==> config.mk <==
export PLATFORM = asap7
export DESIGN_NAME = command_dispatcher_flat
export DESIGN_NICKNAME = d
export VERILOG_FILES = /design/src/rtl/command_dispatcher_pkg.sv /design/src/rtl/command_dispatcher_if.sv /design/src/rtl/command_dispatcher_temp_clamp.sv /design/src/rtl/command_dispatcher.sv /design/src/flat_wrapper.sv
export SDC_FILE = /design/constraint.sdc
export NUM_CORES = 1
export LEC_CHECK = 0
export ABC_AREA = 1
export ABC_CLOCK_PERIOD_IN_PS = 480
export BUFFER_PORTS_ARGS = -buffer_cell BUFx3_ASAP7_75t_R
export CORE_MARGIN = 1.5
export CORE_UTILIZATION = 25
export CORNER = BC
export CTS_CLUSTER_DIAMETER = 40
export DETAILED_ROUTE_END_ITERATION = 6
export PLACE_DENSITY = 0.43
export SYNTH_ARGS = -nofsm -noshare
export SYNTH_HDL_FRONTEND = slang
export SYNTH_SLANG_ARGS = --single-unit
export TNS_END_PERCENT = 20
==> constraint.sdc <==
# times in ps, capacitances in fF
create_clock -name clk_clk -period 480 [get_ports clk_clk]
set_clock_uncertainty 5 [all_clocks]
set_input_delay 24 -clock clk_clk [delete_from_list [all_inputs] [get_ports clk_clk]]
set_output_delay 24 -clock clk_clk [all_outputs]
set_load 1 [all_outputs]
==> src/rtl/command_dispatcher_pkg.sv <==
// Shared types and constants for the command dispatcher.
//   cmd_type_e : command codes carried in cmd_type[3:0]
//   state_e    : sequencer states
//   FLAG_* / STAT_* : bit positions in flags_out / flags_in
//   HEATER_*   : heater select codes carried in cmd_t[1:0]
package cmd_dispatch_pkg;

  typedef enum logic [3:0] {
    CMD_NOP      = 4'd0,
    CMD_MOVE     = 4'd1,
    CMD_HOME     = 4'd2,
    CMD_SET_TEMP = 4'd3,
    CMD_DWELL    = 4'd4
  } cmd_type_e;

  typedef enum logic [2:0] {
    S_IDLE,
    S_LATCH,
    S_DECODE,
    S_ISSUE,
    S_WAIT,
    S_DWELL,
    S_DONE,
    S_ERROR
  } state_e;

  localparam int FLAG_STROBE   = 0;
  localparam int FLAG_ABORT    = 1;

  localparam int STAT_BUSY     = 0;
  localparam int STAT_DONE     = 1;
  localparam int STAT_ERROR    = 2;

  localparam logic [1:0] HEATER_E0  = 2'd0;
  localparam logic [1:0] HEATER_E1  = 2'd1;
  localparam logic [1:0] HEATER_BED = 2'd2;

endpackage

==> src/rtl/command_dispatcher_if.sv <==
// Motion-executor handshake bundle.
//   mv_valid/mv_ready : request handshake (dispatcher -> executor)
//   mv_home           : 1 = home, 0 = linear move; valid with mv_valid
//   mv_x..mv_f        : move targets, stable while mv_valid is high
//   mv_done           : single-cycle completion pulse from the executor
//   mv_abort          : single-cycle abort pulse to the executor
interface command_dispatcher_if;
  logic        mv_valid;
  logic        mv_ready;
  logic        mv_home;
  logic [31:0] mv_x;
  logic [31:0] mv_y;
  logic [31:0] mv_z;
  logic [31:0] mv_e0;
  logic [31:0] mv_e1;
  logic [31:0] mv_f;
  logic        mv_done;
  logic        mv_abort;

  modport master (
    output mv_valid, mv_home, mv_x, mv_y, mv_z, mv_e0, mv_e1, mv_f, mv_abort,
    input  mv_ready, mv_done
  );

  modport slave (
    input  mv_valid, mv_home, mv_x, mv_y, mv_z, mv_e0, mv_e1, mv_f, mv_abort,
    output mv_ready, mv_done
  );
endinterface

==> src/rtl/command_dispatcher_temp_clamp.sv <==
// Unsigned minimum of a requested temperature and its limit.
//   value  : requested setpoint
//   limit  : maximum allowed setpoint
//   result : min(value, limit)
module temp_clamp #(
  parameter int TEMP_W = 12
) (
  input  logic [TEMP_W-1:0] value,
  input  logic [TEMP_W-1:0] limit,
  output logic [TEMP_W-1:0] result
);
  assign result = (value > limit) ? limit : value;
endmodule

==> src/rtl/command_dispatcher.sv <==
// Sequencer between the HPS command PIO registers and the printer executors.
// A rising edge of flags_out[0] in IDLE latches all cmd_* fields at once,
// then the command is either handed to the motion executor or run locally
// (heater setpoint with clamping, dwell, NOP). Status returns on flags_in.
//   clk_clk, reset_reset_n : clock, async active-low reset
//   cmd_*                  : command PIO fields from the HPS
//   flags_out              : bit0 strobe, bit1 abort (level)
//   flags_in               : bit0 busy, bit1 done, bit2 error, [7:4] last type
//   max_temp_*             : heater limits
//   tick_en                : 1 us enable pulse for dwell counting
//   mv                     : motion executor handshake (master side)
//   tgt_*                  : heater setpoints
module command_dispatcher
  import cmd_dispatch_pkg::*;
#(
  parameter int TEMP_W  = 12,
  parameter int DWELL_W = 32
) (
  input  logic                 clk_clk,
  input  logic                 reset_reset_n,
  input  logic [31:0]          cmd_type,
  input  logic [31:0]          cmd_x,
  input  logic [31:0]          cmd_y,
  input  logic [31:0]          cmd_z,
  input  logic [31:0]          cmd_e0,
  input  logic [31:0]          cmd_e1,
  input  logic [31:0]          cmd_f,
  input  logic [31:0]          cmd_t,
  input  logic [31:0]          cmd_dt,
  input  logic [31:0]          flags_out,
  output logic [31:0]          flags_in,
  input  logic [TEMP_W-1:0]    max_temp_e0,
  input  logic [TEMP_W-1:0]    max_temp_e1,
  input  logic [TEMP_W-1:0]    max_temp_bed,
  input  logic                 tick_en,
  command_dispatcher_if.master mv,
  output logic [TEMP_W-1:0]    tgt_e0,
  output logic [TEMP_W-1:0]    tgt_e1,
  output logic [TEMP_W-1:0]    tgt_bed
);

  state_e               state, state_nxt;
  logic                 strb_q;
  logic                 strobe, abort, strobe_rise;
  logic                 abort_mv, set_temp_wr;
  logic                 busy_q, done_q, error_q;
  logic [3:0]           last_type;
  logic [DWELL_W-1:0]   dwell_cnt;

  // Latched command snapshot, written only in LATCH
  logic [3:0]           lat_type;
  logic [31:0]          lat_x, lat_y, lat_z, lat_e0, lat_e1, lat_f;
  logic [1:0]           lat_heater;
  logic [TEMP_W-1:0]    lat_temp;
  logic [DWELL_W-1:0]   lat_dt;

  logic [TEMP_W-1:0]    limit_sel, temp_clamped;

  // Only some bits of the wide PIO words carry information
  logic                 unused_bits;
  assign unused_bits = ^{cmd_type, cmd_t, cmd_f, cmd_dt, flags_out};

  assign strobe      = flags_out[FLAG_STROBE];
  assign abort       = flags_out[FLAG_ABORT];
  assign strobe_rise = strobe & ~strb_q;

  assign flags_in = {24'd0, last_type, 1'b0, error_q, done_q, busy_q};

  // State register and strobe history
  always_ff @(posedge clk_clk or negedge reset_reset_n) begin
    if (!reset_reset_n) begin
      state  <= S_IDLE;
      strb_q <= 1'b0;
    end else begin
      state  <= state_nxt;
      strb_q <= strobe;
    end
  end

  // Next-state logic; abort takes priority over ready/done/tick
  always_comb begin
    state_nxt   = state;
    abort_mv    = 1'b0;
    set_temp_wr = 1'b0;
    case (state)
      S_IDLE:   if (strobe_rise) state_nxt = S_LATCH;
      S_LATCH:  state_nxt = S_DECODE;
      S_DECODE: begin
        case (lat_type)
          CMD_NOP:            state_nxt = S_DONE;
          CMD_MOVE, CMD_HOME: state_nxt = S_ISSUE;
          CMD_SET_TEMP: begin
            if (lat_heater == 2'd3) begin
              state_nxt = S_ERROR;
            end else begin
              state_nxt   = S_DONE;
              set_temp_wr = 1'b1;
            end
          end
          CMD_DWELL: state_nxt = (lat_dt == '0) ? S_DONE : S_DWELL;
          default:   state_nxt = S_ERROR;
        endcase
      end
      S_ISSUE: begin
        if (abort) begin
          state_nxt = S_ERROR;
          abort_mv  = 1'b1;
        end else if (mv.mv_ready) begin
          state_nxt = S_WAIT;
        end
      end
      S_WAIT: begin
        if (abort) begin
          state_nxt = S_ERROR;
          abort_mv  = 1'b1;
        end else if (mv.mv_done) begin
          state_nxt = S_DONE;
        end
      end
      S_DWELL: begin
        if (abort) state_nxt = S_ERROR;
        else if (tick_en && dwell_cnt == DWELL_W'(1)) state_nxt = S_DONE;
      end
      S_DONE, S_ERROR: if (!strobe) state_nxt = S_IDLE;
      default: state_nxt = S_IDLE;
    endcase
  end

  // Limit selection for the heater addressed by the latched command
  always_comb begin
    limit_sel = max_temp_e0;
    case (lat_heater)
      HEATER_E1:  limit_sel = max_temp_e1;
      HEATER_BED: limit_sel = max_temp_bed;
      default:    limit_sel = max_temp_e0;
    endcase
  end

  temp_clamp #(.TEMP_W(TEMP_W)) u_clamp (
    .value  (lat_temp),
    .limit  (limit_sel),
    .result (temp_clamped)
  );

  // Command snapshot
  always_ff @(posedge clk_clk) begin
    if (state == S_LATCH) begin
      lat_type   <= cmd_type[3:0];
      lat_x      <= cmd_x;
      lat_y      <= cmd_y;
      lat_z      <= cmd_z;
      lat_e0     <= cmd_e0;
      lat_e1     <= cmd_e1;
      lat_f      <= cmd_f;
      lat_heater <= cmd_t[1:0];
      lat_temp   <= cmd_f[TEMP_W-1:0];
      lat_dt     <= cmd_dt[DWELL_W-1:0];
    end
  end

  // Registered outputs, derived from the next state so status and mv_valid
  // change on the same edge as the state itself
  always_ff @(posedge clk_clk or negedge reset_reset_n) begin
    if (!reset_reset_n) begin
      busy_q      <= 1'b0;
      done_q      <= 1'b0;
      error_q     <= 1'b0;
      last_type   <= 4'd0;
      dwell_cnt   <= '0;
      mv.mv_valid <= 1'b0;
      mv.mv_abort <= 1'b0;
      mv.mv_home  <= 1'b0;
      mv.mv_x     <= '0;
      mv.mv_y     <= '0;
      mv.mv_z     <= '0;
      mv.mv_e0    <= '0;
      mv.mv_e1    <= '0;
      mv.mv_f     <= '0;
      tgt_e0      <= '0;
      tgt_e1      <= '0;
      tgt_bed     <= '0;
    end else begin
      busy_q      <= state_nxt inside {S_LATCH, S_DECODE, S_ISSUE, S_WAIT, S_DWELL};
      done_q      <= (state_nxt == S_DONE);
      error_q     <= (state_nxt == S_ERROR);
      mv.mv_valid <= (state_nxt == S_ISSUE);
      mv.mv_abort <= abort_mv;
      if (state == S_LATCH) last_type <= cmd_type[3:0];
      if (state == S_DECODE) begin
        dwell_cnt <= lat_dt;
        if (lat_type == CMD_MOVE || lat_type == CMD_HOME) begin
          mv.mv_home <= (lat_type == CMD_HOME);
          mv.mv_x    <= lat_x;
          mv.mv_y    <= lat_y;
          mv.mv_z    <= lat_z;
          mv.mv_e0   <= lat_e0;
          mv.mv_e1   <= lat_e1;
          mv.mv_f    <= lat_f;
        end
      end
      if (set_temp_wr) begin
        case (lat_heater)
          HEATER_E0:  tgt_e0  <= temp_clamped;
          HEATER_E1:  tgt_e1  <= temp_clamped;
          HEATER_BED: tgt_bed <= temp_clamped;
          default:    tgt_e0  <= tgt_e0;
        endcase
      end
      if (state == S_DWELL && tick_en) dwell_cnt <= dwell_cnt - DWELL_W'(1);
    end
  end

endmodule

==> src/flat_wrapper.sv <==
// flat-port wrapper written by rule: the top's interface ports become plain ports
module command_dispatcher_flat import cmd_dispatch_pkg::*;
#(
  parameter int TEMP_W  = 12,
  parameter int DWELL_W = 32
)
  (clk_clk, reset_reset_n, cmd_type, cmd_x, cmd_y, cmd_z, cmd_e0, cmd_e1, cmd_f, cmd_t, cmd_dt, flags_out, flags_in, max_temp_e0, max_temp_e1, max_temp_bed, tick_en, tgt_e0, tgt_e1, tgt_bed, mv_mv_valid, mv_mv_home, mv_mv_x, mv_mv_y, mv_mv_z, mv_mv_e0, mv_mv_e1, mv_mv_f, mv_mv_abort, mv_mv_ready, mv_mv_done);
  command_dispatcher_if mv_i ();
  input  logic clk_clk;
  input  logic reset_reset_n;
  input  logic [31:0] cmd_type;
  input  logic [31:0] cmd_x;
  input  logic [31:0] cmd_y;
  input  logic [31:0] cmd_z;
  input  logic [31:0] cmd_e0;
  input  logic [31:0] cmd_e1;
  input  logic [31:0] cmd_f;
  input  logic [31:0] cmd_t;
  input  logic [31:0] cmd_dt;
  input  logic [31:0] flags_out;
  output logic [31:0] flags_in;
  input  logic [TEMP_W-1:0] max_temp_e0;
  input  logic [TEMP_W-1:0] max_temp_e1;
  input  logic [TEMP_W-1:0] max_temp_bed;
  input  logic tick_en;
  output logic [TEMP_W-1:0] tgt_e0;
  output logic [TEMP_W-1:0] tgt_e1;
  output logic [TEMP_W-1:0] tgt_bed;
  output wire logic [$bits(mv_i.mv_valid)-1:0] mv_mv_valid;
  output wire logic [$bits(mv_i.mv_home)-1:0] mv_mv_home;
  output wire logic [$bits(mv_i.mv_x)-1:0] mv_mv_x;
  output wire logic [$bits(mv_i.mv_y)-1:0] mv_mv_y;
  output wire logic [$bits(mv_i.mv_z)-1:0] mv_mv_z;
  output wire logic [$bits(mv_i.mv_e0)-1:0] mv_mv_e0;
  output wire logic [$bits(mv_i.mv_e1)-1:0] mv_mv_e1;
  output wire logic [$bits(mv_i.mv_f)-1:0] mv_mv_f;
  output wire logic [$bits(mv_i.mv_abort)-1:0] mv_mv_abort;
  input wire logic [$bits(mv_i.mv_ready)-1:0] mv_mv_ready;
  input wire logic [$bits(mv_i.mv_done)-1:0] mv_mv_done;
  assign mv_mv_valid = mv_i.mv_valid;
  assign mv_mv_home = mv_i.mv_home;
  assign mv_mv_x = mv_i.mv_x;
  assign mv_mv_y = mv_i.mv_y;
  assign mv_mv_z = mv_i.mv_z;
  assign mv_mv_e0 = mv_i.mv_e0;
  assign mv_mv_e1 = mv_i.mv_e1;
  assign mv_mv_f = mv_i.mv_f;
  assign mv_mv_abort = mv_i.mv_abort;
  assign mv_i.mv_ready = mv_mv_ready;
  assign mv_i.mv_done = mv_mv_done;
  command_dispatcher #(.TEMP_W(TEMP_W), .DWELL_W(DWELL_W)) u_core (.clk_clk(clk_clk), .reset_reset_n(reset_reset_n), .cmd_type(cmd_type), .cmd_x(cmd_x), .cmd_y(cmd_y), .cmd_z(cmd_z), .cmd_e0(cmd_e0), .cmd_e1(cmd_e1), .cmd_f(cmd_f), .cmd_t(cmd_t), .cmd_dt(cmd_dt), .flags_out(flags_out), .flags_in(flags_in), .max_temp_e0(max_temp_e0), .max_temp_e1(max_temp_e1), .max_temp_bed(max_temp_bed), .tick_en(tick_en), .mv(mv_i), .tgt_e0(tgt_e0), .tgt_e1(tgt_e1), .tgt_bed(tgt_bed));
endmodule
==> results_dict.tcl, run 1 <==
set metrics [dict create \
    crit_slowest_cell "DFFHQNx1" \
    vias 26526 \
    clk_pin_slew_ps 18 \
    grt_pass1_vias 23339 \
    drive_gt1_frac 0.4568 \
    area_growth_pct 49.20 \
    antenna_left 0 \
    ir_drop_v 0.004146 \
    start_util 0.2516 \
    end_kind "flop" \
    worst_slew_pin_slew_ps 261.8 \
    pin_count 624 \
    hold_viol 0 \
    slowest_delay_ps 61 \
    hold_slack_ps 3.177 \
    cpMostUsedCell "NAND2x1" \
    routed_wl_um 9578 \
    ys_seq_area_frac 0.5252 \
    final_nets 4625 \
    netlist_area_um2 325.4 \
    syn_inst 2346 \
    outcome "finished clean" \
    rr_worst_depth 14 \
    drt_iter0_drc 470 \
    synthTopCellsByCount "446 x NOR2x1, 393 x AO21x1, 325 x INVx1" \
    core_um2 1293 \
    cp-start-kind "flop" \
    yosysUniqueCellTypes 37 \
    synth_async_sr_flop_share 0.5437 \
    synth.area.top_cells "DFFASRHQNx1 32%, DFFHQNx1 21%, NOR2x1 12%" \
    whs_path_depth 7 \
    num_rows 133 \
    p_leak_nw 265.7 \
    grt_setup_unrepaired "false" \
    hpwl_um 6796 \
    numCtsBuffers 29 \
    grt_pass1_wl_um 13560 \
    slew_headroom 0.1819 \
    tritoncts "built" \
    cts_resized 0 \
    cts.path.max_buffers 3 \
    synth_most_common_cell "NOR2x1" \
    root_buffer "BUFx8" \
    firstDrtPassIters 4 \
    grt_use_total 0.07081 \
    overflow 0 \
    hp-class "input port to flop" \
    die_h_um 39.08 \
    diodes 0 \
    wl_per_cell_um 2.074 \
    grt_max_degree 93 \
    fin_crit_ps 367.3 \
    htreeDepth 1 \
    finalCritPeriodShare 0.7653 \
    chipWidth_um 39.08 \
    finalSetupTns_ps 0 \
    yosys_warnings 1 \
    ys.flop_type "DFFASRHQNx1" \
    finalMaxSlewViolations 0 \
    worstPathRequired_ps 543 \
    avgSynthCellArea_um2 0.1387 \
    vias_per_cell 5.743 \
    cts.sinks 504 \
    gp_congestion 0.5411 \
    fmax_ghz 2.722 \
    port_buffers 510 \
    timing_worst_setup_path_type "flop to flop" \
    max_cap_viol_count 0 \
    drc_errors 0 \
    power_density_nw_per_um2 17850 \
    crit_arrival_ps 430 \
    synth_largest_area_cell "DFFASRHQNx1" \
    clk_latency_ps 80 \
    crit_fanout 11 \
    setup_violations 0 \
    crit_chain "INVx3 -> NOR2x2 -> NAND2x1 -> NAND2x1 -> BUFx2 -> NOR2x1 -> XOR2x2 -> NOR2x1 -> NAND3x1 -> NOR2x1 -> AOI21x1 -> NAND2x1 -> NAND2x1 -> AOI21x1" \
    final_util 0.3754 \
    dieArea_um2 1527 \
    ys_seq_elements 504 \
    synth_top_area_frac 0.3192 \
]
-- layout by cell type (no fill, tap or decap), drive strengths merged, types with 2 or more instances in the layout --
master,synthesis,final
AO32,3,3
AND3,27,27
OR2,3,3
NOR3,12,12
XOR2,19,19
AND2,22,22
AOI21,55,55
DFFHQN,230,230
AND5,3,3
AO22,2,2
AO221,2,2
OA21,102,102
BUF,152,1784
NAND2,176,176
XNOR2,3,3
OAI22,7,7
OA22,3,3
OAI21,31,31
DFFASRHQN,274,274
AND4,16,16
TIEHI,1,274
NOR2,451,451
CKINVDC,0,2
NAND3,14,14
OR4,6,6
TIELO,1,25
AOI22,7,7
INV,327,336
AO21,393,393
-- path summary, 6_finish.rpt --
path                                      startpoint                   to  slack [ps]
max in group asynchronous              reset_reset_n  u_core.mv.mv_e0[21]         336
worst min register to register      u_core.lat_y[26]   u_core.mv.mv_y[26]          33
worst max register to register  u_core.lat_heater[1]     u_core.tgt_e1[8]         113
worst max-delay path            u_core.lat_heater[1]     u_core.tgt_e1[8]         113
min in group asynchronous              reset_reset_n   u_core.mv.mv_f[29]          19
worst min-delay path                 max_temp_e1[11]   u_core.tgt_bed[11]           3
-- stage by stage --
step | worst slack (ps) | power (mW) | area [um2] | instances
floorplan | 190.1 | 5.884 | 338.4 | 2643
global placement | 123.8 | 6.800 | 385.6 | 3373
detailed placement | 123.4 | 6.799 | 385.6 | 3373
CTS | 113.2 | 8.625 | 448.7 | 4114
global route | 94.82 | 9.029 | 485.6 | 4619
finish | 112.7 | 8.667 | 485.6 | 4619
-- logic make-up after synthesis --
family / Yosys count / synth area share
AOI/OAI and AO/OA: 607 / 0.1797
xor gates and xnor gates: 22 / 0.01084
buffers and inverters: 479 / 0.07907
DFF: 504 / 0.5252
other: 2 / 0.0002688
and+or+nand+nor: 732 / 0.2048
-- cell type report --
cell class                      instances  area (um2)
Clock buffer                           42       11.56
Clock inverter                         11       1.400
Fill cell                            6567       807.8
Inverter                              327       14.38
Multi-Input combinational cell       1361       128.9
Sequential cell                       504       170.9
Tap cell                              333       9.710
Tie cell                              299       13.08
Timing Repair Buffer                 1742       135.6
-- critical path, delay by kind of cell, from the launching register on --
kind	cells	cell delay (ps)
buf+inv	2	45
simple gates	9	147
xor+xnor	1	30
compound gates	2	52
flops	1	61
-- power breakdown --
part           switching [mW]  internal (mW)
clock                   0.606          0.699
sequential              0.484           2.70
combinational            1.96           2.21
total                    3.05           5.61
-- timing repair --
item | 4_1_cts | 5_1_grt
setup buffers | 0 | 0
hold endpoints to repair | 463 | 284
hold buffers | 688 | 505
-- layer usage --
metal / vias to the layer above / routed length [um] / track usage
M7: - / 0 / 0
M6: 2 / 0 / 0
M5: 6 / 562 / 0.02838
M4: 380 / 760 / 0.02799
M3: 983 / 4503 / 0.1388
M2: 14293 / 3750 / 0.1526
M1: 10862 / - / -
Note: power is estimated with default switching activity, not from simulation.
==> run 2: changes to the inputs <==
ABC_CLOCK_PERIOD_IN_PS = 355   (was 480)
clock period = 355 ps   (was 480 ps; I/O delays follow)
==> results_dict.tcl, run 2 (synthesis results as in run 1) <==
set metrics [dict create \
    setup_ws_ps 19.99 \
    crit_fanout 11 \
    grt_max_degree 59 \
    hold_viol 0 \
    fin_crit_ps 335.0 \
    ir_drop_v 0.005512 \
    dieArea_um2 1527 \
    timing_worst_setup_path_type "flop to flop" \
    multi_input_comb_area_um2 128.9 \
    worst_slew_pin_slew_ps 224.0 \
    power_density_nw_per_um2 23740 \
    placed_area_um2 387.2 \
    final_nets 4751 \
    vias_per_cell 5.750 \
    clk_latency_ps 83 \
    outcome "finished clean" \
    hold_slack_ps 2.204 \
    tritoncts "built" \
    grt_use_total 0.07163 \
    layout_common_cells "1312 x BUFx2, 548 x BUFx3, 445 x NOR2x1, 393 x AO21x1, 324 x INVx1" \
    port_buffers 510 \
    grt_setup_unrepaired "false" \
    root_buffer "BUFx8" \
    layout_commonest_cell "BUFx2" \
    core_um2 1293 \
    p_leak_nw 271.9 \
    numCtsBuffers 29 \
    slew_headroom 0.3000 \
    finalSetupTns_ps 0 \
    fill_cells 6661 \
    seqCellArea_um2 170.9 \
    grt_pass1_wl_um 13690 \
    chipWidth_um 39.08 \
    worstPathRequired_ps 411 \
    finalInstanceArea_um2 494.4 \
    overflow 0 \
    drt_iter0_drc 309 \
    firstDrtPassIters 4 \
    gp_congestion 0.5462 \
    max_cap_viol_count 0 \
    drc_errors 0 \
    end_kind "flop" \
    hp-class "input port to flop" \
    cts.sinks 504 \
    cp-start-kind "flop" \
    area_growth_pct 51.91 \
    antenna_left 0 \
    start_util 0.2516 \
    die_h_um 39.08 \
    hpwl_um 6986 \
    diodes 0 \
    dp_slack_ps 23.10 \
    wl_per_cell_um 2.072 \
    drive_gt1_frac 0.4723 \
    num_rows 133 \
    finalMaxSlewViolations 0 \
    htreeDepth 1 \
    finalCritPeriodShare 0.9437 \
    pin_count 624 \
    cts.path.max_buffers 3 \
    crit_arrival_ps 391 \
    vias 27284 \
    routed_wl_um 9832 \
    clk_pin_slew_ps 19 \
    fmax_ghz 2.985 \
    grt_pass1_vias 23269 \
    setup_violations 0 \
]
## run 2: path summary, 6_finish.rpt
kind | endpoint | slack, ps | start | depth (start not counted)
max in group asynchronous | u_core.mv.mv_x[11] | 218 | reset_reset_n | 6
min in group asynchronous | u_core.mv.mv_e0[28] | 10 | reset_reset_n | 6
setup / recovery | u_core.tgt_e1[3] | 20 | u_core.lat_heater[1] | 14
hold reg to reg | u_core.mv.mv_x[27] | 33 | u_core.lat_x[27] | 2
setup reg to reg | u_core.tgt_e1[3] | 20 | u_core.lat_heater[1] | 14
hold / removal | u_core.lat_e0[19] | 2 | cmd_e0[19] | 7
## run 2: layer usage
| layer | routed length [um] | vias up | GRT usage |
|---|---|---|---|
| M1 | - | 11114 | - |
| M2 | 3852 | 14723 | 0.1579 |
| M3 | 4676 | 1057 | 0.1407 |
| M4 | 760 | 382 | 0.02664 |
| M5 | 542 | 4 | 0.02616 |
| M6 | 0 | 4 | 0 |
| M7 | 0 | - | 0 |
## run 2: timing repair
item | CTS | global route
hold buffers | 689 | 615
resized for setup | 0 | 0
setup buffers | 0 | 0
setup endpoints to repair | 0 | 0
hold endpoints to repair | 583 | 297
## run 2: through the flow
stage	power (mW)	utilization	std cells
after floorplan	7.955	-	2643
after global placement	9.211	0.2994	3388
after detailed placement	9.210	0.2994	3388
after CTS	11.63	0.3476	4130
after global routing	12.21	0.3822	4745
final	11.73	0.3822	4745
## run 2: report_power, final
group          internal [mW]  switching [mW]
sequential              3.65           0.647
clock                  0.916           0.804
combinational           3.02            2.69
total                   7.59            4.14
## run 2: worst max-delay path, stage by stage, from the launching register on
cell	delay, ps
DFFHQNx1	50
INVx3	26
NOR2x2	30
NAND2x1	16
NAND2x1	13
NOR2x1	13
XOR2x2	27
NOR2x1	9
NAND2x1	13
NOR2x1	14
NAND2x1	12
OAI21x1	34
NAND2x1	20
NAND2x1	16
AOI21x1	11
## run 2: layout make-up
| cell class | instances | share of cell area |
|---|---|---|
| inverters | 327 | 0.02908 |
| well taps | 333 | 0.01964 |
| clock inverters | 7 | 0.001239 |
| clock buffers | 46 | 0.02318 |
| repair buffers | 1868 | 0.2940 |
| multi-input cells | 1361 | 0.2607 |
| flip-flops and latches | 504 | 0.3458 |
| tie cells | 299 | 0.02645 |
==> run 3: changes to the inputs <==
CORE_UTILIZATION = 40   (was 25)
CTS_CLUSTER_DIAMETER = 20   (was 40)
GPL_TIMING_DRIVEN = 0   (was unset)
PLACE_DENSITY = 0.62   (was 0.43)
==> results_dict.tcl, run 3 (synthesis results as in run 1) <==
set metrics [dict create \
    outcome "finished clean" \
    layout_common_cells "1340 x BUFx2, 510 x BUFx3, 446 x NOR2x1, 393 x AO21x1, 325 x INVx1" \
    hpwl_um 6898 \
    timing_worst_setup_path_type "flop to flop" \
    port_buffers 510 \
    crit_chain "BUFx6f -> INVx3 -> NOR2x2 -> NAND2x1 -> NAND2x1 -> NOR2x1 -> XOR2x2 -> NOR2x1 -> NAND2x1 -> NOR2x1 -> NAND2x1 -> OAI21x1 -> BUFx6f -> NAND2x1 -> NAND2x1 -> AOI21x1" \
    grt_max_degree 84 \
    final_nets 4737 \
    clk_pin_slew_ps 15 \
    finalNonFillerCells 4659 \
    fmax_ghz 3.010 \
    gp_congestion 0.5732 \
    slew_headroom 0.1668 \
    grt_pass1_vias 25358 \
    hp-class "input port to flop" \
    hold_slack_ps 1.217 \
    vias 29025 \
    overflow 0 \
    dpl.cell_count 3419 \
    cts.sinks 504 \
    crit_arrival_ps 388 \
    antenna_left 0 \
    worst_slew_pin_slew_ps 266.6 \
    grt_setup_unrepaired "false" \
    cts.path.max_buffers 3 \
    finalCritPeriodShare 0.9357 \
    setup_ws_ps 22.82 \
    htreeDepth 1 \
    hold_viol 0 \
    num_rows 105 \
    dp_slack_ps 30.60 \
    crit_fanout 10 \
    drive_gt1_frac 0.4697 \
    die_h_um 31.52 \
    diodes 0 \
    finalSetupTns_ps 0 \
    finalMaxSlewViolations 0 \
    grt_pass1_wl_um 13900 \
    drc_errors 0 \
    wl_m2_um 3421 \
    m4WireLength_um 1013 \
    tritoncts "built" \
    core_um2 806.8 \
    ir_drop_v 0.007848 \
    crit_slowest_cell "DFFHQNx1" \
    worstPathRequired_ps 411 \
    area_growth_pct 50.94 \
    final_util 0.6089 \
    numCtsBuffers 27 \
    setup_violations 0 \
    wl_per_cell_um 2.175 \
    end_kind "flop" \
    p_leak_nw 271.7 \
    routed_wl_um 10130 \
    drt_iter0_drc 473 \
    finalInstanceArea_um2 491.2 \
    layout_commonest_cell "BUFx2" \
    firstDrtPassIters 4 \
    cpMostUsedCell "NAND2x1" \
    slowest_delay_ps 39 \
    start_util 0.4034 \
    pin_count 624 \
    dieArea_um2 993.7 \
    grt_use_total 0.1091 \
    chipWidth_um 31.52 \
    cp-start-kind "flop" \
    vias_per_cell 6.230 \
    placed_area_um2 391.7 \
    clk_latency_ps 79 \
    m3_length_um 5072 \
    total_power_mw 11.85 \
    root_buffer "BUFx8" \
    fin_crit_ps 332.2 \
    max_cap_viol_count 0 \
    power_density_nw_per_um2 24120 \
]
==> run 3: final cells by class <==
class,instances,area (um2)
clock inverters,9,1.793
tie cells,299,13.08
repair buffers,1704,132.5
multi-input cells,1361,128.7
fillers,3869,315.6
well taps,263,7.669
flip-flops and latches,504,170.9
plain buffers,152,11.39
clock buffers,40,10.86
inverters,327,14.35
==> run 3: what timing repair did <==
| item | 4_1_cts | 5_1_grt |
|---|---|---|
| hold endpoints to repair | 574 | 267 |
| setup buffers | 0 | 0 |
| hold buffers | 695 | 496 |
| resized for setup | 0 | 0 |
==> run 3: worst max-delay path, delay by kind of cell, from the launching register on <==
kind,cells,cell delay (ps)
flip-flops,1,39
buffers and inverters,3,57
AO/OA/AOI/OAI,2,25
AND/OR/NAND/NOR,10,150
XOR/XNOR,1,26
==> run 3: metal layers <==
layer / track usage / part of all wire / up-vias
M6: 0 / 0 / 0
M7: 0 / 0 / -
M3: 0.2258 / 0.50 / 1891
M1: - / - / 11084
M4: 0.02991 / 0.10 / 441
M2: 0.2361 / 0.34 / 15609
M5: 0.04172 / 0.062 / 0
==> run 3: where the power goes <==
part	switching, mW	leakage, nW	internal, mW
sequential	0.627	67.7	3.65
combinational	2.84	192	3.05
clock	0.792	11.6	0.888
total	4.26	272	7.59
==> run 3: final timing paths <==
kind	depth (start not counted)	startpoint	slack, ps	end
max	16	u_core.lat_heater[1]	23	u_core.tgt_e0[10]
max reg2reg	16	u_core.lat_heater[1]	23	u_core.tgt_e0[10]
max in group asynchronous	6	reset_reset_n	190	u_core.dwell_cnt[21]
min	7	max_temp_e0[10]	1	u_core.tgt_bed[10]
min in group asynchronous	5	reset_reset_n	3	u_core.mv.mv_e1[23]
min reg2reg	1	u_core.dwell_cnt[24]	35	u_core.dwell_cnt[24]
